<file path="config.mk">
export PLATFORM = ihp-sg13g2
export DESIGN_NAME = atm_terminal_arbiter
export DESIGN_NICKNAME = d
export VERILOG_FILES = /design/src/rtl/atm_terminal_arbiter.sv
export SDC_FILE = /design/constraint.sdc
export NUM_CORES = 1
export LEC_CHECK = 0
export BUFFER_PORTS_ARGS = -buffer_cell sg13g2_buf_2
export CAP_MARGIN = 20
export CORE_ASPECT_RATIO = 0.6
export CORE_MARGIN = 20
export CORE_UTILIZATION = 44
export CTS_CLUSTER_SIZE = 7
export DETAILED_ROUTE_END_ITERATION = 7
export PLACE_DENSITY = 0.77
export RECOVER_POWER = 25
export REMOVE_ABC_BUFFERS = 1
export SLEW_MARGIN = 10
export SYNTH_ARGS = -nofsm -noshare
export SYNTH_HDL_FRONTEND = slang
export SYNTH_SLANG_ARGS = --single-unit
</file>
<file path="constraint.sdc">
create_clock -name clk -period 1 [get_ports clk]
set_input_delay 0.15 -clock clk [delete_from_list [all_inputs] [get_ports clk]]
set_output_delay 0.15 -clock clk [all_outputs]
set_load 0.03 [all_outputs]
</file>
<file path="src/rtl/atm_terminal_arbiter.sv">
// atm_terminal_arbiter
//   Shares one ATM transaction engine among N_TERM card terminals. A
//   round-robin arbiter picks one requesting terminal, latches its request
//   fields, pulses the engine start, waits for the engine result (guarded by a
//   watchdog), and returns the result to the winning terminal only.
//
// Ports
//   clk, rst                 clock, synchronous active-high reset
//   req / req_*              per-terminal request and packed request fields
//   gnt                      one-hot grant, held from grant through the response cycle
//   rsp_valid                one-cycle pulse to the granted terminal
//   rsp_success/balance/timeout  result, valid with rsp_valid
//   busy                     high whenever a transaction is in progress
//   eng_start, eng_*         start pulse and latched request fields to the engine
//   eng_done/success/balance engine result, sampled only while waiting
//
// state | meaning
// IDLE  | no transaction, arbitrate among requesters
// ISSUE | engine start pulse, watchdog cleared
// WAIT  | waiting for eng_done or watchdog expiry
// RESP  | rsp_valid to winner, pointer advances to winner
module atm_terminal_arbiter #(
  parameter int N_TERM  = 4,
  parameter int TIMEOUT = 16
) (
  input  logic                 clk,
  input  logic                 rst,
  input  logic [N_TERM-1:0]    req,
  input  logic [3*N_TERM-1:0]  req_op,
  input  logic [4*N_TERM-1:0]  req_acc,
  input  logic [16*N_TERM-1:0] req_pin,
  input  logic [16*N_TERM-1:0] req_newpin,
  input  logic [32*N_TERM-1:0] req_amount,
  output logic [N_TERM-1:0]    gnt,
  output logic [N_TERM-1:0]    rsp_valid,
  output logic                 rsp_success,
  output logic [31:0]          rsp_balance,
  output logic                 rsp_timeout,
  output logic                 busy,
  output logic                 eng_start,
  output logic [2:0]           eng_op,
  output logic [3:0]           eng_acc,
  output logic [15:0]          eng_pin,
  output logic [15:0]          eng_newpin,
  output logic [31:0]          eng_amount,
  input  logic                 eng_done,
  input  logic                 eng_success,
  input  logic [31:0]          eng_balance
);

  localparam int IW = $clog2(N_TERM);
  localparam int CW = $clog2(TIMEOUT + 1);

  typedef enum logic [1:0] {S_IDLE, S_ISSUE, S_WAIT, S_RESP} state_t;

  state_t            state_q, state_d;
  logic [IW-1:0]     ptr_q, ptr_d;
  logic [IW-1:0]     idx_q, idx_d;
  logic [CW-1:0]     cnt_q, cnt_d;
  logic [N_TERM-1:0] gnt_q, gnt_d;
  logic [2:0]        op_q, op_d;
  logic [3:0]        acc_q, acc_d;
  logic [15:0]       pin_q, pin_d;
  logic [15:0]       newpin_q, newpin_d;
  logic [31:0]       amt_q, amt_d;
  logic              succ_q, succ_d;
  logic [31:0]       bal_q, bal_d;
  logic              to_q, to_d;

  logic              win_found;
  logic [IW-1:0]     win_idx;
  logic [IW-1:0]     cand;
  logic [2:0]        sel_op;
  logic [3:0]        sel_acc;
  logic [15:0]       sel_pin;
  logic [15:0]       sel_newpin;
  logic [31:0]       sel_amt;

  // Search starts one past the last winner and wraps, so the last winner
  // is considered last.
  always_comb begin
    win_found = 1'b0;
    win_idx   = '0;
    cand      = '0;
    for (int off = 1; off <= N_TERM; off++) begin
      cand = IW'((int'(ptr_q) + off) % N_TERM);
      if (!win_found && req[cand]) begin
        win_found = 1'b1;
        win_idx   = cand;
      end
    end
  end

  // Field mux with constant slice bases.
  always_comb begin
    sel_op     = '0;
    sel_acc    = '0;
    sel_pin    = '0;
    sel_newpin = '0;
    sel_amt    = '0;
    for (int i = 0; i < N_TERM; i++) begin
      if (win_idx == IW'(i)) begin
        sel_op     = req_op[3*i +: 3];
        sel_acc    = req_acc[4*i +: 4];
        sel_pin    = req_pin[16*i +: 16];
        sel_newpin = req_newpin[16*i +: 16];
        sel_amt    = req_amount[32*i +: 32];
      end
    end
  end

  always_comb begin
    state_d  = state_q;
    ptr_d    = ptr_q;
    idx_d    = idx_q;
    cnt_d    = cnt_q;
    gnt_d    = gnt_q;
    op_d     = op_q;
    acc_d    = acc_q;
    pin_d    = pin_q;
    newpin_d = newpin_q;
    amt_d    = amt_q;
    succ_d   = succ_q;
    bal_d    = bal_q;
    to_d     = to_q;
    unique case (state_q)
      S_IDLE: begin
        if (win_found) begin
          state_d        = S_ISSUE;
          idx_d          = win_idx;
          gnt_d          = '0;
          gnt_d[win_idx] = 1'b1;
          op_d           = sel_op;
          acc_d          = sel_acc;
          pin_d          = sel_pin;
          newpin_d       = sel_newpin;
          amt_d          = sel_amt;
        end
      end
      S_ISSUE: begin
        cnt_d   = '0;
        state_d = S_WAIT;
      end
      S_WAIT: begin
        // A done on the final watchdog cycle still counts as a real result.
        if (eng_done) begin
          succ_d  = eng_success;
          bal_d   = eng_balance;
          to_d    = 1'b0;
          state_d = S_RESP;
        end else if (cnt_q == CW'(TIMEOUT - 1)) begin
          succ_d  = 1'b0;
          bal_d   = '0;
          to_d    = 1'b1;
          state_d = S_RESP;
        end else begin
          cnt_d = cnt_q + 1'b1;
        end
      end
      S_RESP: begin
        ptr_d   = idx_q;
        gnt_d   = '0;
        state_d = S_IDLE;
      end
      default: state_d = S_IDLE;
    endcase
  end

  always_ff @(posedge clk) begin
    if (rst) begin
      state_q  <= S_IDLE;
      ptr_q    <= IW'(N_TERM - 1);
      idx_q    <= '0;
      cnt_q    <= '0;
      gnt_q    <= '0;
      op_q     <= '0;
      acc_q    <= '0;
      pin_q    <= '0;
      newpin_q <= '0;
      amt_q    <= '0;
      succ_q   <= 1'b0;
      bal_q    <= '0;
      to_q     <= 1'b0;
    end else begin
      state_q  <= state_d;
      ptr_q    <= ptr_d;
      idx_q    <= idx_d;
      cnt_q    <= cnt_d;
      gnt_q    <= gnt_d;
      op_q     <= op_d;
      acc_q    <= acc_d;
      pin_q    <= pin_d;
      newpin_q <= newpin_d;
      amt_q    <= amt_d;
      succ_q   <= succ_d;
      bal_q    <= bal_d;
      to_q     <= to_d;
    end
  end

  assign gnt         = gnt_q;
  assign rsp_valid   = (state_q == S_RESP) ? gnt_q : '0;
  assign rsp_success = succ_q;
  assign rsp_balance = bal_q;
  assign rsp_timeout = to_q;
  assign busy        = (state_q != S_IDLE);
  assign eng_start   = (state_q == S_ISSUE);
  assign eng_op      = op_q;
  assign eng_acc     = acc_q;
  assign eng_pin     = pin_q;
  assign eng_newpin  = newpin_q;
  assign eng_amount  = amt_q;

endmodule

</file>
# Word-level counts from Yosys, hierarchy flattened
# Index checks and enable logic that the tools add are counted.
# classes
add_sub_neg	5
order_cmp	6
eq_ne	11
muxes	54
n_reduce_logical	18
# op_table
operator	count
$mux 32	6
$mux 16	8
$mux 4	6
$lt 2x3->1 const B	5
$mux 2	7
$mux 1	13
$mux 3	4
$mux 5	2
$pmux 5 s2	1
$bmux 1 s2	4
$eq 2x2->1 const B	4
$pmux 2 s4	1
$pmux 4 s2	1
$reduce_and 2->1	4
$reduce_bool 2->1	4
$ne 2x2->1 const B	3
$add 5x1->5 const B	1
$eq 5x4->1 const B	1
$add 2x1->2 const B	2
$add 2x2->2 const B	2
$eq 2x1->1 const B	2
$logic_and 1x1->1	4
$logic_not 2->1	2
$logic_not 1->1	3
other kinds (4)	4
# totals
reg_bits	120
input_bits	324
output_inout_bits	115
wordCells	107

# Depth between registers and ports, before layout
# Gate-level depths: netlist of run 1.
# depth
word_depth	19
mapped_depth	9
mapped_depth_nobuf	5

# Worst setup path before layout of run 1
# Ideal clock, no wire load.
# synth_timing
kind	reg2reg
startpoint	register ptr_q[0]
endpoint	register acc_q[3] (netlist: eng_acc[3])
setup_time_ns	0.125
arrival_ns	0.950
required_time_ns	0.875
slack_ns	-0.075
path_stages_with_launch	9
n_path_buf	3
synth_period_minus_slack_ns	1.075
cell_sequence	dfrbpq_1 buf_8 nand2b_2 a221oi_1 nor2b_1 buf_8 buf_16 a221oi_1 a21oi_1
# synth_between
elab_chain_cells	18
word_cells_on_any_way	35
classes_between	add/sub (4); eq/ne (3); mux (20); reduce/logical (8)
# synth_lines
element	line	source
start: declaration	57	logic [IW-1:0] ptr_q, ptr_d;
start signal: assignment	172	ptr_q <= IW'(N_TERM - 1);
start signal: assignment	186	ptr_q <= ptr_d;
$add 2x1->2	86	cand = IW'((int'(ptr_q) + off) % N_TERM);
$bmux 1 s2	87	if (!win_found && req[cand]) begin
$mux 1 (not written as such)	87	
$mux 1	87	
$logic_not 1->1	87	
$logic_and 1x1->1	87	
$mux 1	87	
$logic_not 1->1	87	
$logic_and 1x1->1	87	
$mux 1	87	
$logic_not 1->1	87	
$logic_and 1x1->1	87	
$mux 2	87	
$logic_not 2->1	102	if (win_idx == IW'(i)) begin
$mux 4 (4 in series)	102	
end signal: assignment	177	acc_q <= '0;
end signal: assignment	191	acc_q <= acc_d;
end: declaration	62	logic [3:0] acc_q, acc_d;
# Parallel ways exist; a longest one is shown, timed or not. The select of a mux whose other input is x is not followed.
# A chain may end at the register's enable or synchronous reset.

# Worst setup path after layout of run 1
# layout_timing
startpoint	register ptr_q[0]
endpoint	register amt_q[8] (netlist: eng_amount[8])
# layout_between
elab_chain_cells	18
word_cells_on_any_way	35
classes_between	add/sub (4); eq/ne (3); mux (20); reduce/logical (8)
# layout_lines
element	line	source
$add 2x1->2	86	
$bmux 1 s2	87	
$mux 1 (not written as such)	87	
$mux 1	87	
$logic_not 1->1	87	
$logic_and 1x1->1	87	
$mux 1	87	
$logic_not 1->1	87	
$logic_and 1x1->1	87	
$mux 1	87	
$logic_not 1->1	87	
$logic_and 1x1->1	87	
$mux 2	87	
$logic_not 2->1	102	
$mux 32 (4 in series)	102	
end signal: assignment	194	amt_q <= amt_d;
end: declaration	65	logic [31:0] amt_q, amt_d;
# Parallel ways exist; a longest one is shown, timed or not. The select of a mux whose other input is x is not followed.

==> results.md, run 1 <==
- Unrepaired setup endpoints after global routing: yes
- Cts bufs inserted: 49
- Grt ovf: 0
- Yosys reg bits: 120
- Fin crit share: 141%
- Antenna-violating nets left: 0
- Max Cap Violations: 0
- Switching share of power: 25.4%
- Seq. cell area: 5890 µm²
- Synth top area share: 41.9%
- Yosys top cell by area: dfrbpq_1
- CTS tree: built
- HPWL after DPL: 42200 µm
- Max Buffers Root-to-Sink: 3
- Synthesis warning total: 1
- Buf/Inv on CP: 3
- Worst-Skew Late Latency: 370 ps
- Via Count: 10.8k
- Final WS setup: -412 ps
- Clock transition at path regs: 30 ps
- Post-layout min period: 1410 ps
- I/O Pins: 439
- Ranking of synthesized cells by area: dfrbpq_1 (42%), a21oi_1 (10%), o21ai_1 (9.7%)
- Final wirelength: 60800 µm
- Largest net degree at the start of global routing: 17
- Most frequent cells after synthesis: a21oi_1 (155), o21ai_1 (150), dfrbpq_1 (120)
- First-pass iteration count of the detailed router: 4
- Critical path's largest stage delay: 230 ps
- Layout cell share with drive strength beyond 1: 43.0%
- Clk sinks: 120
- GPL Wtd Cong: 0.633
- Initial antenna violation count: 0
- Leakage: 671 nW
- Vias per inst: 6.28
- Metal4 wire len: 5820 µm
- Mean area per synthesized cell: 15.6 µm²
- Worst path required time: 1230 ps
- Crit Path Class: reg2reg
- Power Density: 786 nW/µm²
- Clk_skew: 16.3 ps
- Violated checks: fanout limit, setup timing
- Slew headroom: 90.8%
- Worst path slowest cell: a221oi_1
- CP Capture Type: flip-flop
- Outcome: finished, violations left
- Dpl cells: 1588
- Power, Total: 0.0193 W
- First-pass GRT wire length: 80200 µm
- Routed len/inst: 35.4 µm
- Mapped Cells: 902
- # rows: 35
- Sequential share of the synthesized area: 41.9%
- Final non-filler cell total: 1717
- Residual DRC: 0
- Slew Viols, Final: 0
- Combinational share of power: 25.8%
- Number of global-route vias before repair: 10.2k
- Worst-path fanout max: 8
- F_max: 0.708 GHz
- Crit path cell chain: nand2b_2 > a221oi_1 > nor2b_1 > buf_8 > buf_16 > buf_16 > a221oi_1 > a21oi_1
- CTS H-tree depth: 5
- Hold Path Class: in2reg
- Critical Path Start Type: flip-flop
- Core ar.: 30500 µm²
- Layout Nets: 2035
- Gr usage total: 14.8%
- VDD IR max: 13.6 mV
- DRT iter0 DRCs: 786
- Internal power: 0.0144 W
- Starting Density: 46.1%
- Taps Inserted: 0
- Worst-Margin Slew: 232 ps
- Netlist cell types: 33
- Count leader, synth: a21oi_1
- Number of fill cells in the layout: 1097
- Setup Viol. Count Final: 119
- Reg power frac: 38.5%
- Die H: 178 µm
- Die area: 48300 µm²
- ANT cells: 0
- Main synth FF type: dfrbpq_1
- Clock Tree Root: buf_8
- Synthesized area: 14000 µm²
- Metal2 wire length: 31200 µm
- Max-fanout violation count: 1
- Area of the multi-input gates: 6280 µm²
- Switching pwr: 0.00491 W
- Clock power frac: 35.7%
- Area growth from synthesis to layout: 74.9%
- IO buf count: 438
- Die X: 271 µm
- Metal3 Wirelength: 23700 µm
- Data arrival, critical path: 1640 ps
- Final hold violation count: 0
- Top Family by Delay on Critical Path: compound AO/OA/AOI/OAI gates
==> per-layer routing <==
metal | vias to the layer above | track usage [%] | part of all wire (%)
Metal4 | 19 | 1.25 | 9.6
Metal5 | - | 0 | 0.11
Metal1 | 4880 | - | -
Metal2 | 5156 | 38.7 | 51
Metal3 | 734 | 21.6 | 39
==> stage by stage <==
stage               worst slack, ps  TNS [ps]  hold WS [ps]  util [%]  instance area [µm²]
floorplan                     -2530   -217600           203         -                13300
global placement               -244    -14250           282      65.4                19900
detailed placement             -417    -20360           290      65.5                20000
CTS                            -266    -14650         0.268      77.1                23500
global route                   -473    -32880        -0.634      80.6                24600
finish                         -412    -26710          16.6      80.6                24600
==> layout by cell type, fill, tap and decap left out, drive strengths merged <==
| cell type | Yosys | final |
|---|---|---|
| nor4 | 3 | 3 |
| o21ai | 150 | 150 |
| buf | 104 | 755 |
| nand2b | 8 | 8 |
| and3 | 72 | 72 |
| nand2 | 15 | 15 |
| nand3 | 10 | 10 |
| nor2b | 5 | 5 |
| dlygate4sd3 | 0 | 37 |
| or2 | 2 | 2 |
| nor3 | 9 | 9 |
| a221oi | 73 | 73 |
| nand3b | 2 | 2 |
| and2 | 5 | 5 |
| mux2 | 1 | 1 |
| a21o | 1 | 1 |
| and4 | 2 | 2 |
| a21oi | 155 | 155 |
| tiehi | 1 | 120 |
| inv | 79 | 87 |
| nor2 | 51 | 51 |
| a22oi | 34 | 34 |
| dfrbpq | 120 | 120 |
==> cell type report <==
| type | instances | area share [%] |
|---|---|---|
| clock buffers | 49 | 6.12 |
| clock inverters | 8 | 0.177 |
| inverters | 79 | 1.79 |
| multi-input cells | 598 | 25.6 |
| flip-flops and latches | 120 | 24.0 |
| tie cells | 120 | 3.55 |
| repair buffers | 743 | 38.8 |
==> worst reg2reg max path, stage by stage (launching register included) <==
cell and delay (ps):
dfrbpq_2 200, nand2b_2 130, a221oi_1 180, nor2b_1 120, buf_8 130, buf_16 90, buf_16 70, a221oi_1 230
a21oi_1 130
==> logic make-up (layout without fill, tap and decap cells) <==
family | after synthesis | in the layout | share of synthesized area (%)
multiplexers | 1 | 1 | 0.129
AND/OR/NAND/NOR | 184 | 184 | 13.3
other | 1 | 120 | 0.0517
flip-flops | 120 | 120 | 41.9
AO/OA/AOI/OAI | 413 | 413 | 30.0
buffers and inverters | 183 | 879 | 14.7
==> flip-flops by register name, indices dropped and copies added (netlist names) <==
register,flops
eng_amount,32
rsp_balance,32
eng_newpin,16
eng_pin,16
cnt_q,5
eng_acc,4
gnt,4
eng_op,3
idx_q,2
ptr_q,2
state_q,2
rsp_success,1
rsp_timeout,1
==> timing repair <==
action	4_1_cts	5_1_grt
resized for setup	141	125
setup endpoints to repair	115	123
hold buffers	37	0
pin swaps	119	74
setup buffers	25	22
endpoints found under the hold margin	36	0
==> power groups by stage <==
stage	registers (W)	logic, W	clock network [W]
after CTS	0.00741	0.00442	0.00680
after global placement	0.00744	0.00379	0
after global routing	0.00746	0.00525	0.00713
final	0.00743	0.00498	0.00689
after floorplan	0.00789	0.00131	0
after detailed placement	0.00745	0.00387	0
==> final timing paths <==
path | endpoint | depth (start not counted) | slack [ps] | from
worst max-delay path | eng_amount[8]$_SDFFE_PP0P_ | 8 | -410 | ptr_q[0]$_SDFFE_PP1P_
worst min-delay path | eng_amount[16]$_SDFFE_PP0P_ | 3 | 20 | req_amount[112]
worst max register to register | eng_amount[8]$_SDFFE_PP0P_ | 8 | -410 | ptr_q[0]$_SDFFE_PP1P_
worst min register to register | rsp_balance[28]$_SDFFE_PP0P_ | 2 | 300 | rsp_balance[28]$_SDFFE_PP0P_
Note: power is estimated with default switching activity, not from simulation.
==> run 2, diff against run 1 <==
Settings changed: CORE_MARGIN 20 to unset.
==> results.md, run 2 (same netlist as run 1, synthesis figures left out) <==
- Reg power frac: 39.1%
- Top Family by Delay on Critical Path: buffers and inverters
- First-pass iteration count of the detailed router: 5
- Dpl cells: 1605
- Worst-Margin Slew: 263 ps
- Clk_skew: 10.5 ps
- Gr usage total: 14.5%
- Max-fanout violation count: 1
- Most common cell after layout, fill and taps aside: buf_2
- Switching pwr: 0.00475 W
- Antenna-violating nets left: 0
- Clock power frac: 35.8%
- Final wirelength: 56400 µm
- Via Count: 10.4k
- Die H: 173 µm
- Final Cell Area: 24200 µm²
- Clk sinks: 120
- Crit path cell chain: buf_2 > nand2b_2 > nand3b_1 > buf_1 > a21o_2 > buf_16 > buf_8 > o21ai_1 > a21oi_1
- Hold Path Class: in2reg
- Area growth from synthesis to layout: 72.2%
- Post-layout min period: 1320 ps
- First-pass GRT wire length: 76700 µm
- Slew headroom: 89.5%
- FF-to-FF End: eng_amount[1]$_SDFFE_PP0P_
- Max Buffers Root-to-Sink: 3
- IO buf count: 438
- Power Density: 787 nW/µm²
- Layout cell share with drive strength beyond 1: 43.0%
- Data arrival, critical path: 1550 ps
- Leakage: 711 nW
- Unrepaired setup endpoints after global routing: yes
- Reg2reg setup slack: -320 ps
- Initial antenna violation count: 0
- Vias per inst: 6.03
- Setup Viol. Count Final: 119
- WHS: 10.7 ps
- Final WS setup: -323 ps
- Final hold violation count: 0
- Taps Inserted: 0
- Placed cell area: 20100 µm²
- Critical Path Start Type: flip-flop
- Register-to-Register Path Depth: 9
- Combinational share of power: 25.1%
- Layout Nets: 2050
- Hold path endpoint: rsp_balance[5]$_SDFFE_PP0P_
- Clock transition at path regs: 20 ps
- F_max: 0.756 GHz
- Hold Path Origin: eng_balance[5]
- Post-Route Utilization: 77.3%
- Violated checks: fanout limit, setup timing
- Final non-filler cell total: 1732
- Die area: 46100 µm²
- CTS tree: built
- Die X: 266 µm
- HPWL after DPL: 41100 µm
- Fin crit share: 132%
- Max Cap Violations: 0
- GPL Wtd Cong: 0.625
- DRT iter0 DRCs: 815
- CP Capture Type: flip-flop
- Crit Path Class: reg2reg
- Worst path slowest cell: dfrbpq_2
- I/O Pins: 439
- Internal power: 0.0143 W
- Residual DRC: 0
- Core ar.: 31300 µm²
- Starting Density: 44.9%
- # rows: 36
- VDD IR max: 18.7 mV
- Placement-stage worst setup slack: -494 ps
- Worst-path fanout max: 8
- Hold path cells: 3
- Routed len/inst: 32.6 µm
- Worst-Skew Late Latency: 360 ps
- Buf/Inv on CP: 4
- Largest net degree at the start of global routing: 17
- Worst path required time: 1220 ps
- Cts bufs inserted: 49
- ANT cells: 0
- Commonest cells after routing, fill and taps aside: buf_2 (460), o21ai_1 (150), a21oi_1 (142)
- Slew Viols, Final: 0
- Critical path's largest stage delay: 200 ps
- Switching share of power: 25.0%
- Outcome: finished, violations left
- Number of global-route vias before repair: 10.1k
- RR Startpoint: ptr_q[0]$_SDFFE_PP1P_
- Clock Tree Root: buf_8
- CTS H-tree depth: 5
- Grt ovf: 0
-- run 2: area by class of cell --
type                    count  area, µm²
inverters                  79        443
multi-input cells         598       6270
clock buffers              49       1500
clock inverters             8       43.5
repair buffers            758       9160
tie cells                 120        871
fillers                  1277       7110
flip-flops and latches    120       5890
-- run 2: metal layers --
metal	up-vias	wire length, µm	share of wire, %	global-route usage (%)
Metal2	4939	28700	51	35.2
Metal4	4	4370	7.7	0.948
Metal5	-	5	0.0089	0
Metal3	583	23300	41	23.0
Metal1	4919	-	-	-
-- run 2: worst register-to-register path, stage delays in order (launching register included) --
cell	delay (ps)
dfrbpq_2	200
buf_2	90
nand2b_2	100
nand3b_1	160
buf_1	110
a21o_2	160
buf_16	100
buf_8	80
o21ai_1	70
a21oi_1	110
-- run 2: power by group through the flow --
stage	clock (W)	combinational [W]	sequential, W
floorplan	0	0.00131	0.00789
global placement	0	0.00379	0.00745
detailed placement	0	0.00386	0.00746
CTS	0.00676	0.00437	0.00742
global route	0.00707	0.00507	0.00747
finish	0.00681	0.00478	0.00744
-- run 2: stage by stage --
stage / power, W / setup TNS (ps)
after global placement: 0.0112 / -16360
after floorplan: 0.00920 / -217600
after detailed placement: 0.0113 / -21900
after CTS: 0.0185 / -15140
after global routing: 0.0196 / -27360
final: 0.0190 / -20740
-- run 2: how the worst max path moves through the flow --
stage	startpoint	end	slack [ps]	cells past startpoint
after global routing	ptr_q[0]$_SDFFE_PP1P_	eng_amount[13]$_SDFFE_PP0P_	-350	9
after floorplan	ptr_q[1]$_SDFFE_PP1P_	eng_acc[3]$_SDFFE_PP0P_	-2530	5
after CTS	ptr_q[0]$_SDFFE_PP1P_	eng_amount[13]$_SDFFE_PP0P_	-270	9
after global placement	req[0]	eng_amount[5]$_SDFFE_PP0P_	-260	9
after detailed placement	ptr_q[1]$_SDFFE_PP1P_	eng_amount[12]$_SDFFE_PP0P_	-490	11
final	ptr_q[0]$_SDFFE_PP1P_	eng_amount[1]$_SDFFE_PP0P_	-320	9
-- run 2: what timing repair did --
| action | CTS | global route |
|---|---|---|
| endpoints found under the setup margin | 116 | 122 |
| gates resized for setup | 134 | 89 |
| hold buffers | 27 | 2 |
| pin swaps | 72 | 78 |
| setup buffers | 27 | 28 |
| hold endpoints to repair | 27 | 2 |
==> run 3, diff against run 2 <==
Settings changed: RECOVER_POWER 25 to unset.
==> results.md, run 3 (same netlist as run 1, synthesis figures left out) <==
- Outcome: finished, violations left
- Violated checks: fanout limit, setup timing
- Top Family by Delay on Critical Path: buffers and inverters
- Clock Tree Root: buf_8
- Clk_skew: 10.2 ps
- I/O Pins: 439
- Placed cell area: 20100 µm²
- Final hold violation count: 0
- Critical Path Start Type: flip-flop
- Most common cell after layout, fill and taps aside: buf_2
- Post-layout min period: 1320 ps
- Final wirelength: 56400 µm
- Seq. cell area: 5890 µm²
- Initial antenna violation count: 0
- Area growth from synthesis to layout: 72.6%
- Slew headroom: 90.1%
- Setup Viol. Count Final: 117
- Crit Path Class: reg2reg
- Data arrival, critical path: 1540 ps
- Die area: 46100 µm²
- IO buf count: 438
- CTS tree: built
- Grt ovf: 0
- Routed len/inst: 32.6 µm
- Layout cell share with drive strength beyond 1: 44.6%
- Die X: 266 µm
- Unrepaired setup endpoints after global routing: yes
- First-pass GRT wire length: 76700 µm
- Layout Nets: 2050
- Core ar.: 31300 µm²
- GPL Wtd Cong: 0.625
- CTS H-tree depth: 5
- # rows: 36
- Antenna-violating nets left: 0
- Power Density: 786 nW/µm²
- Worst path slowest cell: dfrbpq_2
- Hold Path Class: in2reg
- DRT iter0 DRCs: 849
- Max Cap Violations: 0
- Critical path's largest stage delay: 200 ps
- Clock transition at path regs: 20 ps
- VDD IR max: 18.8 mV
- Fin crit share: 132%
- Clk sinks: 120
- Buf/Inv on CP: 4
- Gr usage total: 14.5%
- Final Cell Area: 24200 µm²
- Number of global-route vias before repair: 10.1k
- Max Buffers Root-to-Sink: 3
- HPWL after DPL: 41100 µm
- Commonest cells after routing, fill and taps aside: buf_2 (487), o21ai_1 (150), a21oi_1 (142)
- Worst path required time: 1220 ps
- Power, Total: 0.0191 W
- Max-fanout violation count: 1
- Worst-Margin Slew: 248 ps
- First-pass iteration count of the detailed router: 5
- Cts bufs inserted: 49
- CP Capture Type: flip-flop
- Vias per inst: 6.04
- Final WS setup: -317 ps
- F_max: 0.759 GHz
- Largest net degree at the start of global routing: 17
- Area of the multi-input gates: 6270 µm²
- Die H: 173 µm
- Leakage: 714 nW
- Crit path cell chain: buf_2 > nand2b_2 > nand3b_1 > buf_1 > a21o_2 > buf_16 > buf_8 > o21ai_1 > a21oi_1
- Residual DRC: 0
- Worst-Skew Late Latency: 360 ps
- Taps Inserted: 0
- ANT cells: 0
- Slew Viols, Final: 0
- Number of fill cells in the layout: 1254
- Worst-path fanout max: 8
- Via Count: 10.5k
- Starting Density: 44.9%
run 3: repair_timing:
| item | 4_1_cts | 5_1_grt |
|---|---|---|
| hold buffers | 27 | 2 |
| hold endpoints to repair | 27 | 2 |
| setup buffers | 27 | 28 |
| cloned | 0 | 0 |
| pin swaps | 72 | 78 |
| setup endpoints to repair | 116 | 122 |
| resized for setup | 134 | 89 |
run 3: per-stage QoR:
stage / utilization (%) / setup TNS [ps] / hold WS [ps] / setup slack (ps) / cells
global placement: 64.0 / -16360 / 279 / -263 / 1599
global route: 77.5 / -27370 / 2.26 / -353 / 1732
floorplan: - / -217600 / 203 / -2530 / 917
CTS: 74.7 / -15140 / 1.31 / -266 / 1710
detailed placement: 64.1 / -21900 / 295 / -494 / 1605
finish: 77.5 / -20060 / 9.79 / -317 / 1732
run 3: worst reg2reg max path: cells and delay by family (launching register included):
kind            cells  stage delay [ps]
buf+inv             4              380
flops               1              200
compound gates      3              340
simple gates        2              260
run 3: layer usage:
layer / wire [µm] / global-route usage, % / share of wire [%] / vias to the layer above
Metal1: - / - / - / 4925
Metal2: 28500 / 35.2 / 50 / 4927
Metal3: 23300 / 23.0 / 41 / 604
Metal4: 4620 / 0.948 / 8.2 / 6
Metal5: 38 / 0 / 0.067 / -
run 3: final cells by class:
cell class	instances	area share, %
flip-flops and latches	120	24.3
repair buffers	758	38.0
tie cells	120	3.59
clock buffers	49	6.21
clock inverters	8	0.180
multi-input cells	598	25.9
inverters	79	1.83
run 3: power breakdown:
group          switching [W]  internal [W]
Sequential          0.000234       0.00721
Clock                0.00206       0.00476
Combinational        0.00247       0.00233
run 3: path summary, 6_finish.rpt:
| check | start | end | slack (ps) | cells after the start |
|---|---|---|---|---|
| worst max register to register | ptr_q[0]$_SDFFE_PP1P_ | eng_amount[1]$_SDFFE_PP0P_ | -320 | 9 |
| worst max-delay path | ptr_q[0]$_SDFFE_PP1P_ | eng_amount[1]$_SDFFE_PP0P_ | -320 | 9 |
| worst min-delay path | eng_balance[5] | rsp_balance[5]$_SDFFE_PP0P_ | 10 | 3 |
| worst min register to register | rsp_balance[6]$_SDFFE_PP0P_ | rsp_balance[6]$_SDFFE_PP0P_ | 310 | 2 |
